===== config.mk =====
export PLATFORM = asap7
export DESIGN_NAME = codma_bus_arbiter
export DESIGN_NICKNAME = d
export VERILOG_FILES = /design/src/rtl/codma_bus_arbiter.sv
export SDC_FILE = /design/constraint.sdc
export NUM_CORES = 1
export LEC_CHECK = 0
export BUFFER_PORTS_ARGS = -buffer_cell BUFx2_ASAP7_75t_R
export CAP_MARGIN = 20
export CORE_UTILIZATION = 25
export CORNER = WC
export CTS_CLUSTER_SIZE = 8
export DETAILED_ROUTE_END_ITERATION = 6
export PLACE_DENSITY = 0.43
export SYNTH_ARGS = -nofsm -noshare
export SYNTH_HDL_FRONTEND = slang
export SYNTH_SLANG_ARGS = --single-unit

===== constraint.sdc =====
# times in ps, capacitances in fF
create_clock -name clk_i -period 585 [get_ports clk_i]
set_input_delay 58.5 -clock clk_i [delete_from_list [all_inputs] [get_ports clk_i]]
set_output_delay 58.5 -clock clk_i [all_outputs]
set_load 3 [all_outputs]

===== src/rtl/codma_bus_arbiter.sv =====
// Round-robin arbiter sharing one system bus between the CODMA read and
// write channels; counts beats per burst and reports done/error.
//
// Ports:
//   clk_i, reset_n_i          clock, asynchronous active-low reset
//   rd_req_i, rd_len_i        read channel burst request and length
//   rd_grant_o                read channel owns the bus (transfer phase)
//   rd_done_o, rd_error_o     read burst finished / finished abnormally
//   wr_req_i, wr_len_i        write channel burst request and length
//   wr_grant_o                write channel owns the bus
//   wr_done_o, wr_error_o     write burst finished / finished abnormally
//   bus_req_o, bus_write_o    bus request, owner is the write channel
//   bus_grant_i               bus accepts the request
//   bus_beat_i, bus_error_i   one word moved / bus error this cycle
//   beat_cnt_o                beats completed in the current burst
module codma_bus_arbiter #(
    parameter int MAX_BURST      = 8,
    parameter int LEN_W          = 4,
    parameter int TIMEOUT_CYCLES = 64
) (
    input  logic             clk_i,
    input  logic             reset_n_i,
    input  logic             rd_req_i,
    input  logic [LEN_W-1:0] rd_len_i,
    output logic             rd_grant_o,
    output logic             rd_done_o,
    output logic             rd_error_o,
    input  logic             wr_req_i,
    input  logic [LEN_W-1:0] wr_len_i,
    output logic             wr_grant_o,
    output logic             wr_done_o,
    output logic             wr_error_o,
    output logic             bus_req_o,
    output logic             bus_write_o,
    input  logic             bus_grant_i,
    input  logic             bus_beat_i,
    input  logic             bus_error_i,
    output logic [LEN_W-1:0] beat_cnt_o
);

    localparam int TMO_W =
        (TIMEOUT_CYCLES > 1) ? $clog2(TIMEOUT_CYCLES + 1) : 1;
    localparam int TMO_END =
        (TIMEOUT_CYCLES > 0) ? TIMEOUT_CYCLES - 1 : 0;

    localparam logic [LEN_W-1:0] MAX_LEN  = LEN_W'(MAX_BURST);
    localparam logic [LEN_W-1:0] ONE_LEN  = LEN_W'(1);
    localparam logic [TMO_W-1:0] TMO_LAST = TMO_W'(TMO_END);
    localparam logic [TMO_W-1:0] TMO_MAX  = '1;

    typedef enum logic [1:0] {
        IDLE,
        ARB,
        XFER,
        DONE
    } state_t;

    state_t           state_q, state_d;
    // owner / last_owner: 1 = write channel, 0 = read channel
    logic             owner_q, owner_d;
    logic             last_owner_q;
    logic             err_q, err_d;
    logic [LEN_W-1:0] len_q, len_d;
    logic [LEN_W-1:0] cnt_q, cnt_d;
    logic [TMO_W-1:0] tmo_q, tmo_d;

    logic             pick_wr;
    logic [LEN_W-1:0] sel_len;
    logic [LEN_W-1:0] clamp_len;
    logic             owner_req;
    logic             last_beat;
    logic             timeout_hit;

    // On a tie the channel that did not own the last burst wins.
    assign pick_wr   = wr_req_i && (!rd_req_i || !last_owner_q);
    assign sel_len   = pick_wr ? wr_len_i : rd_len_i;
    assign owner_req = owner_q ? wr_req_i : rd_req_i;
    assign last_beat = (cnt_q + ONE_LEN) == len_q;

    always_comb begin
        clamp_len = sel_len;
        if (sel_len == '0) begin
            clamp_len = ONE_LEN;
        end else if (sel_len > MAX_LEN) begin
            clamp_len = MAX_LEN;
        end
    end

    // Fires on the TIMEOUT_CYCLES-th consecutive beatless XFER cycle.
    assign timeout_hit = (TIMEOUT_CYCLES != 0) && (tmo_q == TMO_LAST);

    always_comb begin
        state_d = state_q;
        owner_d = owner_q;
        err_d   = err_q;
        len_d   = len_q;
        cnt_d   = cnt_q;
        tmo_d   = tmo_q;
        unique case (state_q)
            IDLE: begin
                if (rd_req_i || wr_req_i) begin
                    owner_d = pick_wr;
                    len_d   = clamp_len;
                    state_d = ARB;
                end
            end
            ARB: begin
                if (bus_grant_i) begin
                    cnt_d   = '0;
                    tmo_d   = '0;
                    err_d   = 1'b0;
                    state_d = XFER;
                end else if (!owner_req) begin
                    state_d = IDLE;
                end
            end
            XFER: begin
                // An error outranks a beat arriving in the same cycle.
                if (bus_error_i) begin
                    err_d   = 1'b1;
                    state_d = DONE;
                end else if (bus_beat_i) begin
                    tmo_d = '0;
                    if (cnt_q != '1) begin
                        cnt_d = cnt_q + ONE_LEN;
                    end
                    if (last_beat) begin
                        err_d   = 1'b0;
                        state_d = DONE;
                    end
                end else begin
                    if (tmo_q != TMO_MAX) begin
                        tmo_d = tmo_q + TMO_W'(1);
                    end
                    if (timeout_hit) begin
                        err_d   = 1'b1;
                        state_d = DONE;
                    end
                end
            end
            DONE: begin
                state_d = IDLE;
            end
            default: begin
                state_d = IDLE;
            end
        endcase
    end

    always_ff @(posedge clk_i or negedge reset_n_i) begin
        if (!reset_n_i) begin
            state_q      <= IDLE;
            owner_q      <= 1'b0;
            last_owner_q <= 1'b1;
            err_q        <= 1'b0;
            len_q        <= '0;
            cnt_q        <= '0;
            tmo_q        <= '0;
        end else begin
            state_q <= state_d;
            owner_q <= owner_d;
            err_q   <= err_d;
            len_q   <= len_d;
            cnt_q   <= cnt_d;
            tmo_q   <= tmo_d;
            if (state_q == DONE) begin
                last_owner_q <= owner_q;
            end
        end
    end

    // Outputs decode straight from state so reset clears them at once.
    assign rd_grant_o  = (state_q == XFER) && !owner_q;
    assign wr_grant_o  = (state_q == XFER) && owner_q;
    assign rd_done_o   = (state_q == DONE) && !owner_q;
    assign wr_done_o   = (state_q == DONE) && owner_q;
    assign rd_error_o  = rd_done_o && err_q;
    assign wr_error_o  = wr_done_o && err_q;
    assign bus_req_o   = (state_q == ARB) || (state_q == XFER);
    assign bus_write_o = (state_q != IDLE) && owner_q;
    assign beat_cnt_o  = cnt_q;

endmodule


===== asap7_excerpts/config.mk =====
# Some lines of asap7/config.mk
# The design's config.mk overrides what is set with ?=.
export DONT_USE_CELLS          = *x1p*_ASAP7* *xp*_ASAP7*
export DONT_USE_CELLS          += SDF* ICG*
export MIN_ROUTING_LAYER       ?= M2
export MIN_CLK_ROUTING_LAYER   ?= M4
export MAX_ROUTING_LAYER       ?= M7

===== asap7_excerpts/tech.lef =====
# Some lines of asap7/lef/asap7_tech_1x_201209.lef
LAYER M1
  TYPE ROUTING ;
  DIRECTION VERTICAL ;
  PITCH 0.036 ;
  WIDTH 0.018 ;
END M1
LAYER M2
  TYPE ROUTING ;
  DIRECTION HORIZONTAL ;
  WIDTH 0.018 ;
  PITCH 0.045 0.036 ;
END M2
LAYER M3
  TYPE ROUTING ;
  DIRECTION VERTICAL ;
  PITCH 0.036 ;
  WIDTH 0.018 ;
END M3
LAYER M4
  TYPE ROUTING ;
  DIRECTION HORIZONTAL ;
  PITCH 0.048 ;
  WIDTH 0.024 ;
END M4
LAYER M5
  TYPE ROUTING ;
  DIRECTION VERTICAL ;
  PITCH 0.048 ;
  WIDTH 0.024 ;
END M5
LAYER M6
  TYPE ROUTING ;
  DIRECTION HORIZONTAL ;
  PITCH 0.064 ;
  WIDTH 0.032 ;
END M6
LAYER M7
  TYPE ROUTING ;
  DIRECTION VERTICAL ;
  PITCH 0.064 ;
  WIDTH 0.032 ;
  TYPE ROUTING ;
  DIRECTION VERTICAL ;
END M7
# Some lines of asap7/lef/asap7sc7p5t_28_R_1x_220121a.lef
SITE asap7sc7p5t
  CLASS CORE ;
  SIZE 0.054 BY 0.270 ;
END asap7sc7p5t

===== asap7_excerpts/setRC.tcl =====
# Some lines of asap7/setRC.tcl
# Resistance in kohm and capacitance in fF, per um of wire. Final timing uses extracted values instead.
set_layer_rc -layer M2 -resistance 4.62311E-02 -capacitance 1.84542E-01
set_layer_rc -layer M3 -resistance 3.63251E-02 -capacitance 1.53955E-01
set_layer_rc -layer M4 -resistance 2.03083E-02 -capacitance 1.89434E-01
set_layer_rc -layer M5 -resistance 1.93005E-02 -capacitance 1.71593E-01
set_layer_rc -layer M6 -resistance 1.18619E-02 -capacitance 1.76146E-01
set_layer_rc -layer M7 -resistance 1.25311E-02 -capacitance 1.47030E-01
set_wire_rc -signal -resistance 3.23151E-02 -capacitance 1.73323E-01
set_wire_rc -clock -resistance 5.13971E-02 -capacitance 1.44549E-01

===== asap7_excerpts/cells.lib =====
/* Parts of the Liberty data used for synthesis and timing (excerpt, values as in the source).
   Cells: for some kinds of gate, the type with the most instances after synthesis (run 1). It also
   covers part of the worst setup path after layout (run 1). Some of that path's arcs have their
   delay table, with only the index points near the path's slews and loads. Further tables are
   examples, with their first few index points only. Units and nominal conditions, the same in each
   file, are given once. Everything else is left out. */
/* asap7/lib/NLDM/asap7sc7p5t_AO_RVT_SS_nldm_211120.lib.gz */
library (asap7sc7p5t_AO_RVT_SS_nldm_211120) {
  delay_model : table_lookup;
  capacitive_load_unit (1,ff);
  leakage_power_unit : "1pW";
  time_unit : "1ps";
  voltage_unit : "1V";
  input_threshold_pct_fall : 50;
  input_threshold_pct_rise : 50;
  nom_temperature : 100;
  nom_voltage : 0.63;
  output_threshold_pct_fall : 50;
  output_threshold_pct_rise : 50;
  slew_lower_threshold_pct_fall : 10;
  slew_lower_threshold_pct_rise : 10;
  slew_upper_threshold_pct_fall : 90;
  slew_upper_threshold_pct_rise : 90;
  operating_conditions (PVT_0P63V_100C) {
    process : 1;
    temperature : 100;
    voltage : 0.63;
  }
  cell (AO21x1_ASAP7_75t_R) {
    area : 0.08748;
    leakage_power () {
      value : 1595.57;
    }
    pin (Y) {
      direction : output;
      function : "(A1 * A2) + (B)";
      max_capacitance : 46.08;
    }
    pin (A1) {
      direction : input;
      capacitance : 0.514506;
    }
    pin (A2) {
      direction : input;
      capacitance : 0.528252;
    }
    pin (B) {
      direction : input;
      capacitance : 0.529141;
    }
  }
}
/* asap7/lib/NLDM/asap7sc7p5t_INVBUF_RVT_SS_nldm_220122.lib.gz */
library (asap7sc7p5t_INVBUF_RVT_SS_nldm_211120) {
  lu_table_template (delay_template_7x7_x1) {
    variable_1 : input_net_transition;
    variable_2 : total_output_net_capacitance;
  }
  cell (BUFx2_ASAP7_75t_R) {
    area : 0.0729;
    pin (Y) {
      direction : output;
      function : "A";
      max_capacitance : 92.16;
      timing () {
        related_pin : "A";
        timing_sense : positive_unate;
        timing_type : combinational;
        cell_rise (delay_template_7x7_x1) {
          index_1 ("5, 10, 20");
          index_2 ("2.88, 5.76");
          values ( \
            "29.7048, 39.3654", \
            "31.6256, 41.1868", \
            "35.1704, 44.8399" \
          );
        }
        cell_fall (delay_template_7x7_x1) {
          index_1 ("40, 80, 160");
          index_2 ("2.88, 5.76, 11.52");
          values ( \
            "44.6455, 52.5143, 66.8659", \
            "56.051, 64.2226, 78.8034", \
            "71.0918, 79.6918, 94.6481" \
          );
        }
      }
    }
    pin (A) {
      direction : input;
      capacitance : 0.5065;
    }
  }
  cell (INVx1_ASAP7_75t_R) {
    area : 0.04374;
    leakage_power () {
      value : 707.158;
    }
    pin (Y) {
      direction : output;
      function : "!A";
      max_capacitance : 46.08;
      timing () {
        related_pin : "A";
        timing_sense : negative_unate;
        timing_type : combinational;
        cell_rise (delay_template_7x7_x1) {
          index_1 ("10, 20, 40");
          index_2 ("0.72, 1.44");
          values ( \
            "11.7055, 16.4251", \
            "15.21, 20.0288", \
            "20.1677, 26.8262" \
          );
        }
      }
    }
    pin (A) {
      direction : input;
      capacitance : 0.578766;
    }
  }
}
/* asap7/lib/NLDM/asap7sc7p5t_SEQ_RVT_SS_nldm_220123.lib */
library (asap7sc7p5t_SEQ_RVT_SS_nldm_220123) {
  lu_table_template (delay_template_7x7) {
    variable_1 : input_net_transition;
    variable_2 : total_output_net_capacitance;
  }
  power_lut_template (passive_power_template_7x1) {
    variable_1 : input_transition_time;
  }
  cell (DFFASRHQNx1_ASAP7_75t_R) {
    area : 0.37908;
    leakage_power () {
      value : 4004.39;
    }
    pin (QN) {
      direction : output;
      function : "IQN";
      max_capacitance : 46.08;
      timing () {
        related_pin : "CLK";
        timing_sense : non_unate;
        timing_type : rising_edge;
        cell_fall (delay_template_7x7) {
          index_1 ("40, 80");
          index_2 ("1.44, 2.88, 5.76");
          values ( \
            "102.134, 116.347, 136.878", \
            "113.186, 127.4, 147.952" \
          );
        }
      }
    }
    pin (CLK) {
      direction : input;
      capacitance : 0.433982;
      internal_power () {
        when : "(!D * !RESETN * !SETN * !QN)";
        rise_power (passive_power_template_7x1) {
          index_1 ("5, 10");
          values ( \
            "0.212268, 0.210696" \
          );
        }
      }
    }
    pin (D) {
      direction : input;
      capacitance : 0.527811;
    }
    pin (RESETN) {
      direction : input;
      capacitance : 0.704025;
    }
    pin (SETN) {
      direction : input;
      capacitance : 1.02641;
    }
    ff (IQN,IQNN) {
      clear : "!SETN";
      clocked_on : "CLK";
      next_state : "!D";
      preset : "!RESETN";
    }
  }
}
/* asap7/lib/NLDM/asap7sc7p5t_SIMPLE_RVT_SS_nldm_211120.lib.gz */
library (asap7sc7p5t_SIMPLE_RVT_SS_nldm_211120) {
  lu_table_template (delay_template_7x7_x1) {
    variable_1 : input_net_transition;
    variable_2 : total_output_net_capacitance;
  }
  cell (OR2x2_ASAP7_75t_R) {
    area : 0.08748;
    pin (Y) {
      direction : output;
      function : "(A) + (B)";
      max_capacitance : 92.16;
      timing () {
        related_pin : "B";
        timing_sense : positive_unate;
        timing_type : combinational;
        cell_fall (delay_template_7x7_x1) {
          index_1 ("20, 40, 80");
          index_2 ("1.44, 2.88");
          values ( \
            "38.7949, 44.0292", \
            "45.0362, 50.2291", \
            "54.9314, 60.3567" \
          );
        }
      }
    }
    pin (A) {
      direction : input;
      capacitance : 0.473034;
    }
    pin (B) {
      direction : input;
      capacitance : 0.486821;
    }
  }
  cell (OR3x1_ASAP7_75t_R) {
    area : 0.08748;
    pin (Y) {
      direction : output;
      function : "(A) + (B) + (C)";
      max_capacitance : 46.08;
      timing () {
        related_pin : "A";
        timing_sense : positive_unate;
        timing_type : combinational;
        cell_fall (delay_template_7x7_x1) {
          index_1 ("40, 80, 160");
          index_2 ("0.72, 1.44, 2.88");
          values ( \
            "48.7704, 54.2611, 63.2867", \
            "58.1873, 64.1409, 73.3708", \
            "71.2779, 77.2032, 86.6937" \
          );
        }
      }
    }
    pin (A) {
      direction : input;
      capacitance : 0.549179;
    }
    pin (B) {
      direction : input;
      capacitance : 0.510903;
    }
    pin (C) {
      direction : input;
      capacitance : 0.511424;
    }
  }
}

# ---- Cells and area after synthesis (run 1), for the excerpt's cell types
# cell_type n area_um2
set synth_cells_by_type {}
lappend synth_cells_by_type {INVx1 23 1.006}
lappend synth_cells_by_type {DFFASRHQNx1 20 7.582}
lappend synth_cells_by_type {AO21x1 15 1.312}
lappend synth_cells_by_type {OR3x1 15 1.312}
lappend synth_cells_by_type {BUFx2 8 0.583}
lappend synth_cells_by_type {OR2x2 3 0.262}
lappend synth_cells_by_type {{other types (27)} 82 9.025}
lappend synth_cells_by_type {total 166 21.083}

# ---- Slew, load and delay along the final worst setup path (run 1)
# Extracted parasitics: loads include the wires, and delays are computed at the effective capacitance, not at the whole load.
dict set report layout_path_start {
  kind {flip-flop to output port}
  launch_clock_arrival_ps 70.7
}
# cell_type pins edge_in_out wire_delay_in_ps input_slew_ps fanout load_cap_fF arc_delay_ps
set layout_path_arcs {}
lappend layout_path_arcs {DFFASRHQNx1 CLK->QN rise->fall 0.0 58.5 7 4.74 134.5}
lappend layout_path_arcs {BUFx2 A->Y fall->fall 0.3 81.6 9 6.35 65.7}
lappend layout_path_arcs {OR3x1 A->Y fall->fall 0.5 41.6 2 1.16 52.5}
lappend layout_path_arcs {OR2x2 B->Y fall->fall 0.1 24.5 1 0.60 37.1}
lappend layout_path_arcs {INVx1 A->Y fall->rise 0.0 14.0 1 0.53 11.9}
lappend layout_path_arcs {BUFx2 A->Y rise->rise 0.0 12.7 1 3.12 33.3}
dict set report layout_path_end {
  t_arrival_ps 406.9
  required_time_ps 526.5
  setup_slack_ps 119.6
}

==> run summary, run 1 <==
Total grt overflow - 0
DRC - 0
Status - complete, no violations
Reg power frac - 30.4%
Critical path required time - 527 ps
Share of total power in the clock network - 11.9%
Vias per cell - 5.75
Dominant cell type by area after synthesis - DFFASRHQNx1
Placed inst area - 25.0 um^2
Post-synthesis cell area - 21.1 um^2
Worst-path clk slew - 59 ps
Share of flip-flops with an asynchronous set or reset - 100%
CP endpoint kind - output pin
Most common cell after layout, fill and taps aside - BUFx2
Routed len/inst - 1.56 um
Fin. max-slew vios - 0
Critical path type - reg2out
GP Congestion - 0.519
Largest net degree at the start of global routing - 21
Syn_area_per_cell - 0.127 um^2
Initial DRT Pass Iterations - 3
Share of cells above drive strength 1 - 29.5%
Commonest cells after routing, fill and taps aside - BUFx2, INVx1, DFFASRHQNx1, TIEHIx1
Yosys warnings - 1
Fin Clk Skew - 7.38 ps
Yosys cell types - 33
Clock Path Buffers - 2
Vias in the first global route - 1398
DIE HEIGHT - 11.2 um
Slowest stage cell, crit path - DFFASRHQNx1
Die area - 125 um^2
TritonCTS Sinks - 20
# rows - 33
Post-synth top area share - 36.0%
# Post-CTS Setup Buffers - 0
Top area cells in the synthesized netlist - DFFASRHQNx1, AO21x1, OR3x1
Initial Util - 25.9%
Final period util - 79.6%
Crit start category - register
CTS tree - done
Tmin final - 465 ps
Synth Flop Type - DFFASRHQNx1
H-tree lvl count - 1
Num ports - 27
All-Layer GR Usage - 4.22%
CTS Buf Count - 3
First-pass GRT wire length - 670 um
Hold Path Class - in2async
Nets - 223
Internal power - 89.3 uW
Diodes inserted - 0
Post-Synthesis Cells - 166
Core area - 81.3 um^2
Switching power - 68.8 uW
Setup violation total in the final timing report - 0
Crit-path cells - BUFx2 > OR3x1 > OR2x2 > INVx1 > BUFx2
Post-route setup TNS - 0 ps
Reg2reg path depth - 5
Critical path fanouts, max - 9
Clock Latency Late Sink - 71 ps
Final hold viol count - 0
DR iter-0 viols - 40
Area growth syn-to-layout - 20.7%
Total wire length - 427 um
Leakage Power - 0.245 uW
Detailed-route via count - 1571
HPWL Detailed - 336 um
Combinational fraction of design power - 57.6%
Clk root buf - BUFx2
CP peak stage delay - 135 ps
Sw Ratio - 43.4%
Synth Register Bits - 20
Die width - 11.2 um
Max_cap viols - 0
Pwr/cell area - 6220 mW/mm^2
Peak supply drop - 0.00141 V
Port Buf Inserts - 26
FMAX - 2150 MHz
Worst slew pin tran - 144 ps
CP Data Arrival Time - 407 ps
Final ANT Viol Nets - 0
Slew HR - 54.9%
Sequential cell area fraction in the yosys report - 36.0%
Crit path top cell by count - BUFx2
Final instance area - 25.4 um^2
RSZ-0062 raised after global routing - false
==> layer usage <==
layer	vias to the layer above	global-route usage [%]	wire length, um
M1	635	-	-
M2	851	9.52	180
M3	71	8.43	208
M4	14	1.82	28
M5	0	0.742	10
M6	0	0	0
M7	-	0	0
==> registers in the layout (all words and copies together), names as in the netlist <==
register,count
len_q,4
owner_q,1
beat_cnt_o,4
state_q,2
last_owner_q,1
tmo_q,7
err_q,1
==> metrics by stage <==
stage               cells  hold slack [ps]  utilization [%]  total power (uW)  worst slack (ps)
floorplan             185             15.7                -               129               180
global placement      268             91.0             30.7               142               147
finish                273             21.0             31.3               158               120
detailed placement    268             90.6             30.7               141               144
global route          273             21.7             31.3               166               102
CTS                   273             22.2             31.3               160               116
==> power groups by stage <==
stage                     clock (uW)  combinational (uW)  sequential (uW)
after CTS                       19.5                91.9             48.4
after global placement             0                92.2             49.4
final                           18.9                91.3             48.2
after global routing            20.4                96.1             49.3
after detailed placement           0                91.6             49.3
after floorplan                    0                81.6             47.3
==> final timing paths <==
check | slack, ps | endpoint | start
max | 120 | wr_error_o | state_q[0]
min | 21 | beat_cnt_o[1] | reset_n_i
max reg2reg | 132 | tmo_q[3] | state_q[1]
min reg2reg | 88 | len_q[3] | len_q[3]
max in group asynchronous | 488 | last_owner_q | reset_n_i
min in group clk_i | 26 | tmo_q[3] | bus_beat_i
==> cell usage after synthesis (3+ instances only) <==
cell type and instances:
OR4x1 3, OA21x2 3, AND4x1 4, OR2x2 3, OAI21x1 4, XOR2x2 3
XNOR2x2 3, INVx1 23, NAND2x1 4, AOI21x1 4, DFFASRHQNx1 20, AO21x1 15
AND3x1 8, BUFx2 8, AND2x2 11, OR3x1 15, NOR2x1 9, AO32x1 7
==> repair_timing <==
item / CTS / global route
resized for setup: 0 / 0
endpoints found under the hold margin: 5 / 0
hold buffers: 1 / 0
==> cell type report <==
type / instances / area (um^2)
tap: 66 / 1.92
fill: 415 / 55.9
inverter: 24 / 1.06
clock buffer: 4 / 0.394
sequential: 20 / 7.58
timing repair buffer: 29 / 2.11
tie: 20 / 0.875
multi-input combinational: 110 / 11.5
==> kinds of logic (layout without fill, tap and decap cells) <==
group | after synthesis | after routing | share of synthesized area, %
other | 1 | 20 | 0.207
AND/OR/NAND/NOR | 63 | 63 | 27.8
buffers and inverters | 35 | 57 | 9.34
flip-flops | 20 | 20 | 36.0
AO/OA/AOI/OAI | 41 | 41 | 22.1
XOR/XNOR | 6 | 6 | 4.56
==> worst max-delay path: cells and delay by family, from the launching register on <==
family	cells	cell delay, ps
DFF	1	135
and+or+nand+nor	2	90
buffers and inverters	3	111
Note: power is estimated with default switching activity, not from simulation.
==> run 2: changes to the inputs <==
Settings changed: PLACE_DENSITY 0.43 to 0.44.
Clock period 585 ps to 410 ps, I/O delays scaled along.
==> run 2 against run 1 <==
Clock skew up 0.50 ps. Setup slack got worse by 110 ps. Sequential power is 37% higher. Clock power is 7% higher. Cell area increased by 6.0%. Clock-buffer cell count fell by 1. Non-clock buffer count is 20 higher. Via count rose by 3.2%. Utilization up 1.9 points. Sequential cell count stayed put. Die area did not move. Critical endpoint is now err_q. Highest routed layer unchanged.
==> run summary, run 2 (synthesized netlist as in run 1, its figures left out) <==
Status - complete, no violations (unchanged)
Area growth syn-to-layout - 27.9% (was 20.7%)
Top reg by flops - tmo_q (unchanged)
Fin. max-slew vios - 0 (unchanged)
Critical path required time - 459 ps (was 527 ps)
HPWL Detailed - 365 um (was 336 um)
CTS Buf Count - 3 (unchanged)
Diodes inserted - 0 (unchanged)
FMAX - 2480 MHz
Max FFs per register - 7 (unchanged)
Worst setup margin - 7.23 ps (was 120 ps)
Share of cells above drive strength 1 - 36.3% (was 29.5%)
# rows - 33 (unchanged)
Worst-path clk slew - 58 ps (was 59 ps)
Leakage Power - 0.275 uW (was 0.245 uW)
Critical path fanouts, max - 5 (was 9)
Routed len/inst - 1.55 um (was 1.56 um)
Peak supply drop - 0.00153 V (was 0.00141 V)
H-tree lvl count - 1 (unchanged)
Nets - 243 (was 223)
Fin Clk Skew - 7.87 ps (was 7.38 ps)
CP endpoint kind - register (was output pin)
Slew HR - 54.8% (was 54.9%)
Vias per cell - 5.55 (was 5.75)
All-Layer GR Usage - 4.62% (was 4.22%)
Commonest cells after routing, fill and taps aside - BUFx2, INVx1, DFFASRHQNx1, TIEHIx1 (unchanged)
Final instance area - 27.0 um^2 (was 25.4 um^2)
Final hold viol count - 0 (unchanged)
CP Data Arrival Time - 452 ps (was 407 ps)
Port Buf Inserts - 26 (unchanged)
Clk root buf - BUFx2 (unchanged)
CTS tree - done (unchanged)
DR iter-0 viols - 52 (was 40)
Pwr/cell area - 8850 mW/mm^2 (was 6220 mW/mm^2)
Setup violation total in the final timing report - 0 (unchanged)
Final ANT Viol Nets - 0 (unchanged)
DIE HEIGHT - 11.2 um (unchanged)
Minimum hold slack - 3.27 ps (was 21.0 ps)
Num ports - 27 (unchanged)
Crit start category - register (unchanged)
Vias in the first global route - 1607 (was 1398)
Initial Util - 25.9% (unchanged)
Largest net degree at the start of global routing - 21 (unchanged)
Clock Latency Late Sink - 70 ps (was 71 ps)
Most common cell after layout, fill and taps aside - BUFx2 (unchanged)
Clock Path Buffers - 2 (unchanged)
# fillers - 429 (was 415)
Critical path type - reg2reg (was reg2out)
Die width - 11.2 um (unchanged)
Hold Path Class - in2async (unchanged)
Reg-to-reg slack, setup - 7 ps (was 132 ps)
Detailed-route via count - 1621 (was 1571)
Total wire length - 453 um (was 427 um)
Placed inst area - 26.2 um^2 (was 25.0 um^2)
Total grt overflow - 0 (unchanged)
Core area - 81.3 um^2 (unchanged)
Initial DRT Pass Iterations - 2 (was 3)
GP Congestion - 0.543 (was 0.519)
TritonCTS Sinks - 20 (unchanged)
First-pass GRT wire length - 736 um (was 670 um)
Final core occ - 33.2% (was 31.3%)
Tmin final - 403 ps
Final period util - 98.2%
Die area - 125 um^2 (unchanged)
Setup WS pre-CTS - 10.0 ps (was 144 ps)
Worst slew pin tran - 145 ps (was 144 ps)
RSZ-0062 raised after global routing - true (was false)
DRC - 0 (unchanged)
Max_cap viols - 0 (unchanged)
## run 2: worst max-delay path: stages, from the launching register on
cell	delay, ps
DFFASRHQNx1	106
OR5x1	104
OR3x1	70
AND2x2	42
OA31x2	38
AOI22x1	21
## run 2: per-layer routing
layer,track usage (%),share of wire [%],routed length (um)
M2,10.2,41,187
M3,9.43,50,227
M4,1.72,5.5,25
M5,1.08,2.6,12
M6,0,0,0
M7,0,0,0
## run 2: worst paths after layout
path / endpoint / startpoint / depth (start not counted)
setup / recovery: err_q / tmo_q[4] / 5
setup reg to reg: err_q / tmo_q[4] / 5
min in group clk_i: tmo_q[3] / bus_beat_i / 3
hold reg to reg: len_q[3] / len_q[3] / 1
hold / removal: tmo_q[2] / reset_n_i / 2
max in group asynchronous: last_owner_q / reset_n_i / 2
## run 2: final cells by class
cell class	instances	area, um^2	area share [%]
Clock buffer	3	0.219	0.811
Tie cell	20	0.875	3.24
Multi-Input combinational cell	110	11.5	42.8
Timing Repair Buffer	49	3.72	13.8
Tap cell	66	1.92	7.14
Inverter	24	1.09	4.06
Sequential cell	20	7.58	28.1
## run 2: where the power goes
| part | total (uW) | internal (uW) | switching (uW) |
|---|---|---|---|
| clock network | 20.2 | 5.95 | 14.3 |
| registers | 66.2 | 54.4 | 11.7 |
| logic | 152 | 76.0 | 76.0 |
## run 2: timing repair
| action | 4_1_cts | 5_1_grt |
|---|---|---|
| gates resized for setup | 2 | 6 |
| pin swaps | 0 | 1 |
| hold buffers | 1 | 0 |
| setup buffers | 4 | 0 |
| endpoints found under the hold margin | 19 | 0 |
| setup endpoints to repair | 2 | 2 |
## run 2: through the flow
step	setup TNS, ps	cells	total power (uW)
floorplan	0	185	184
global placement	0	284	213
detailed placement	0	284	212
CTS	0	292	238
global route	-6.46	292	251
finish	0	292	239
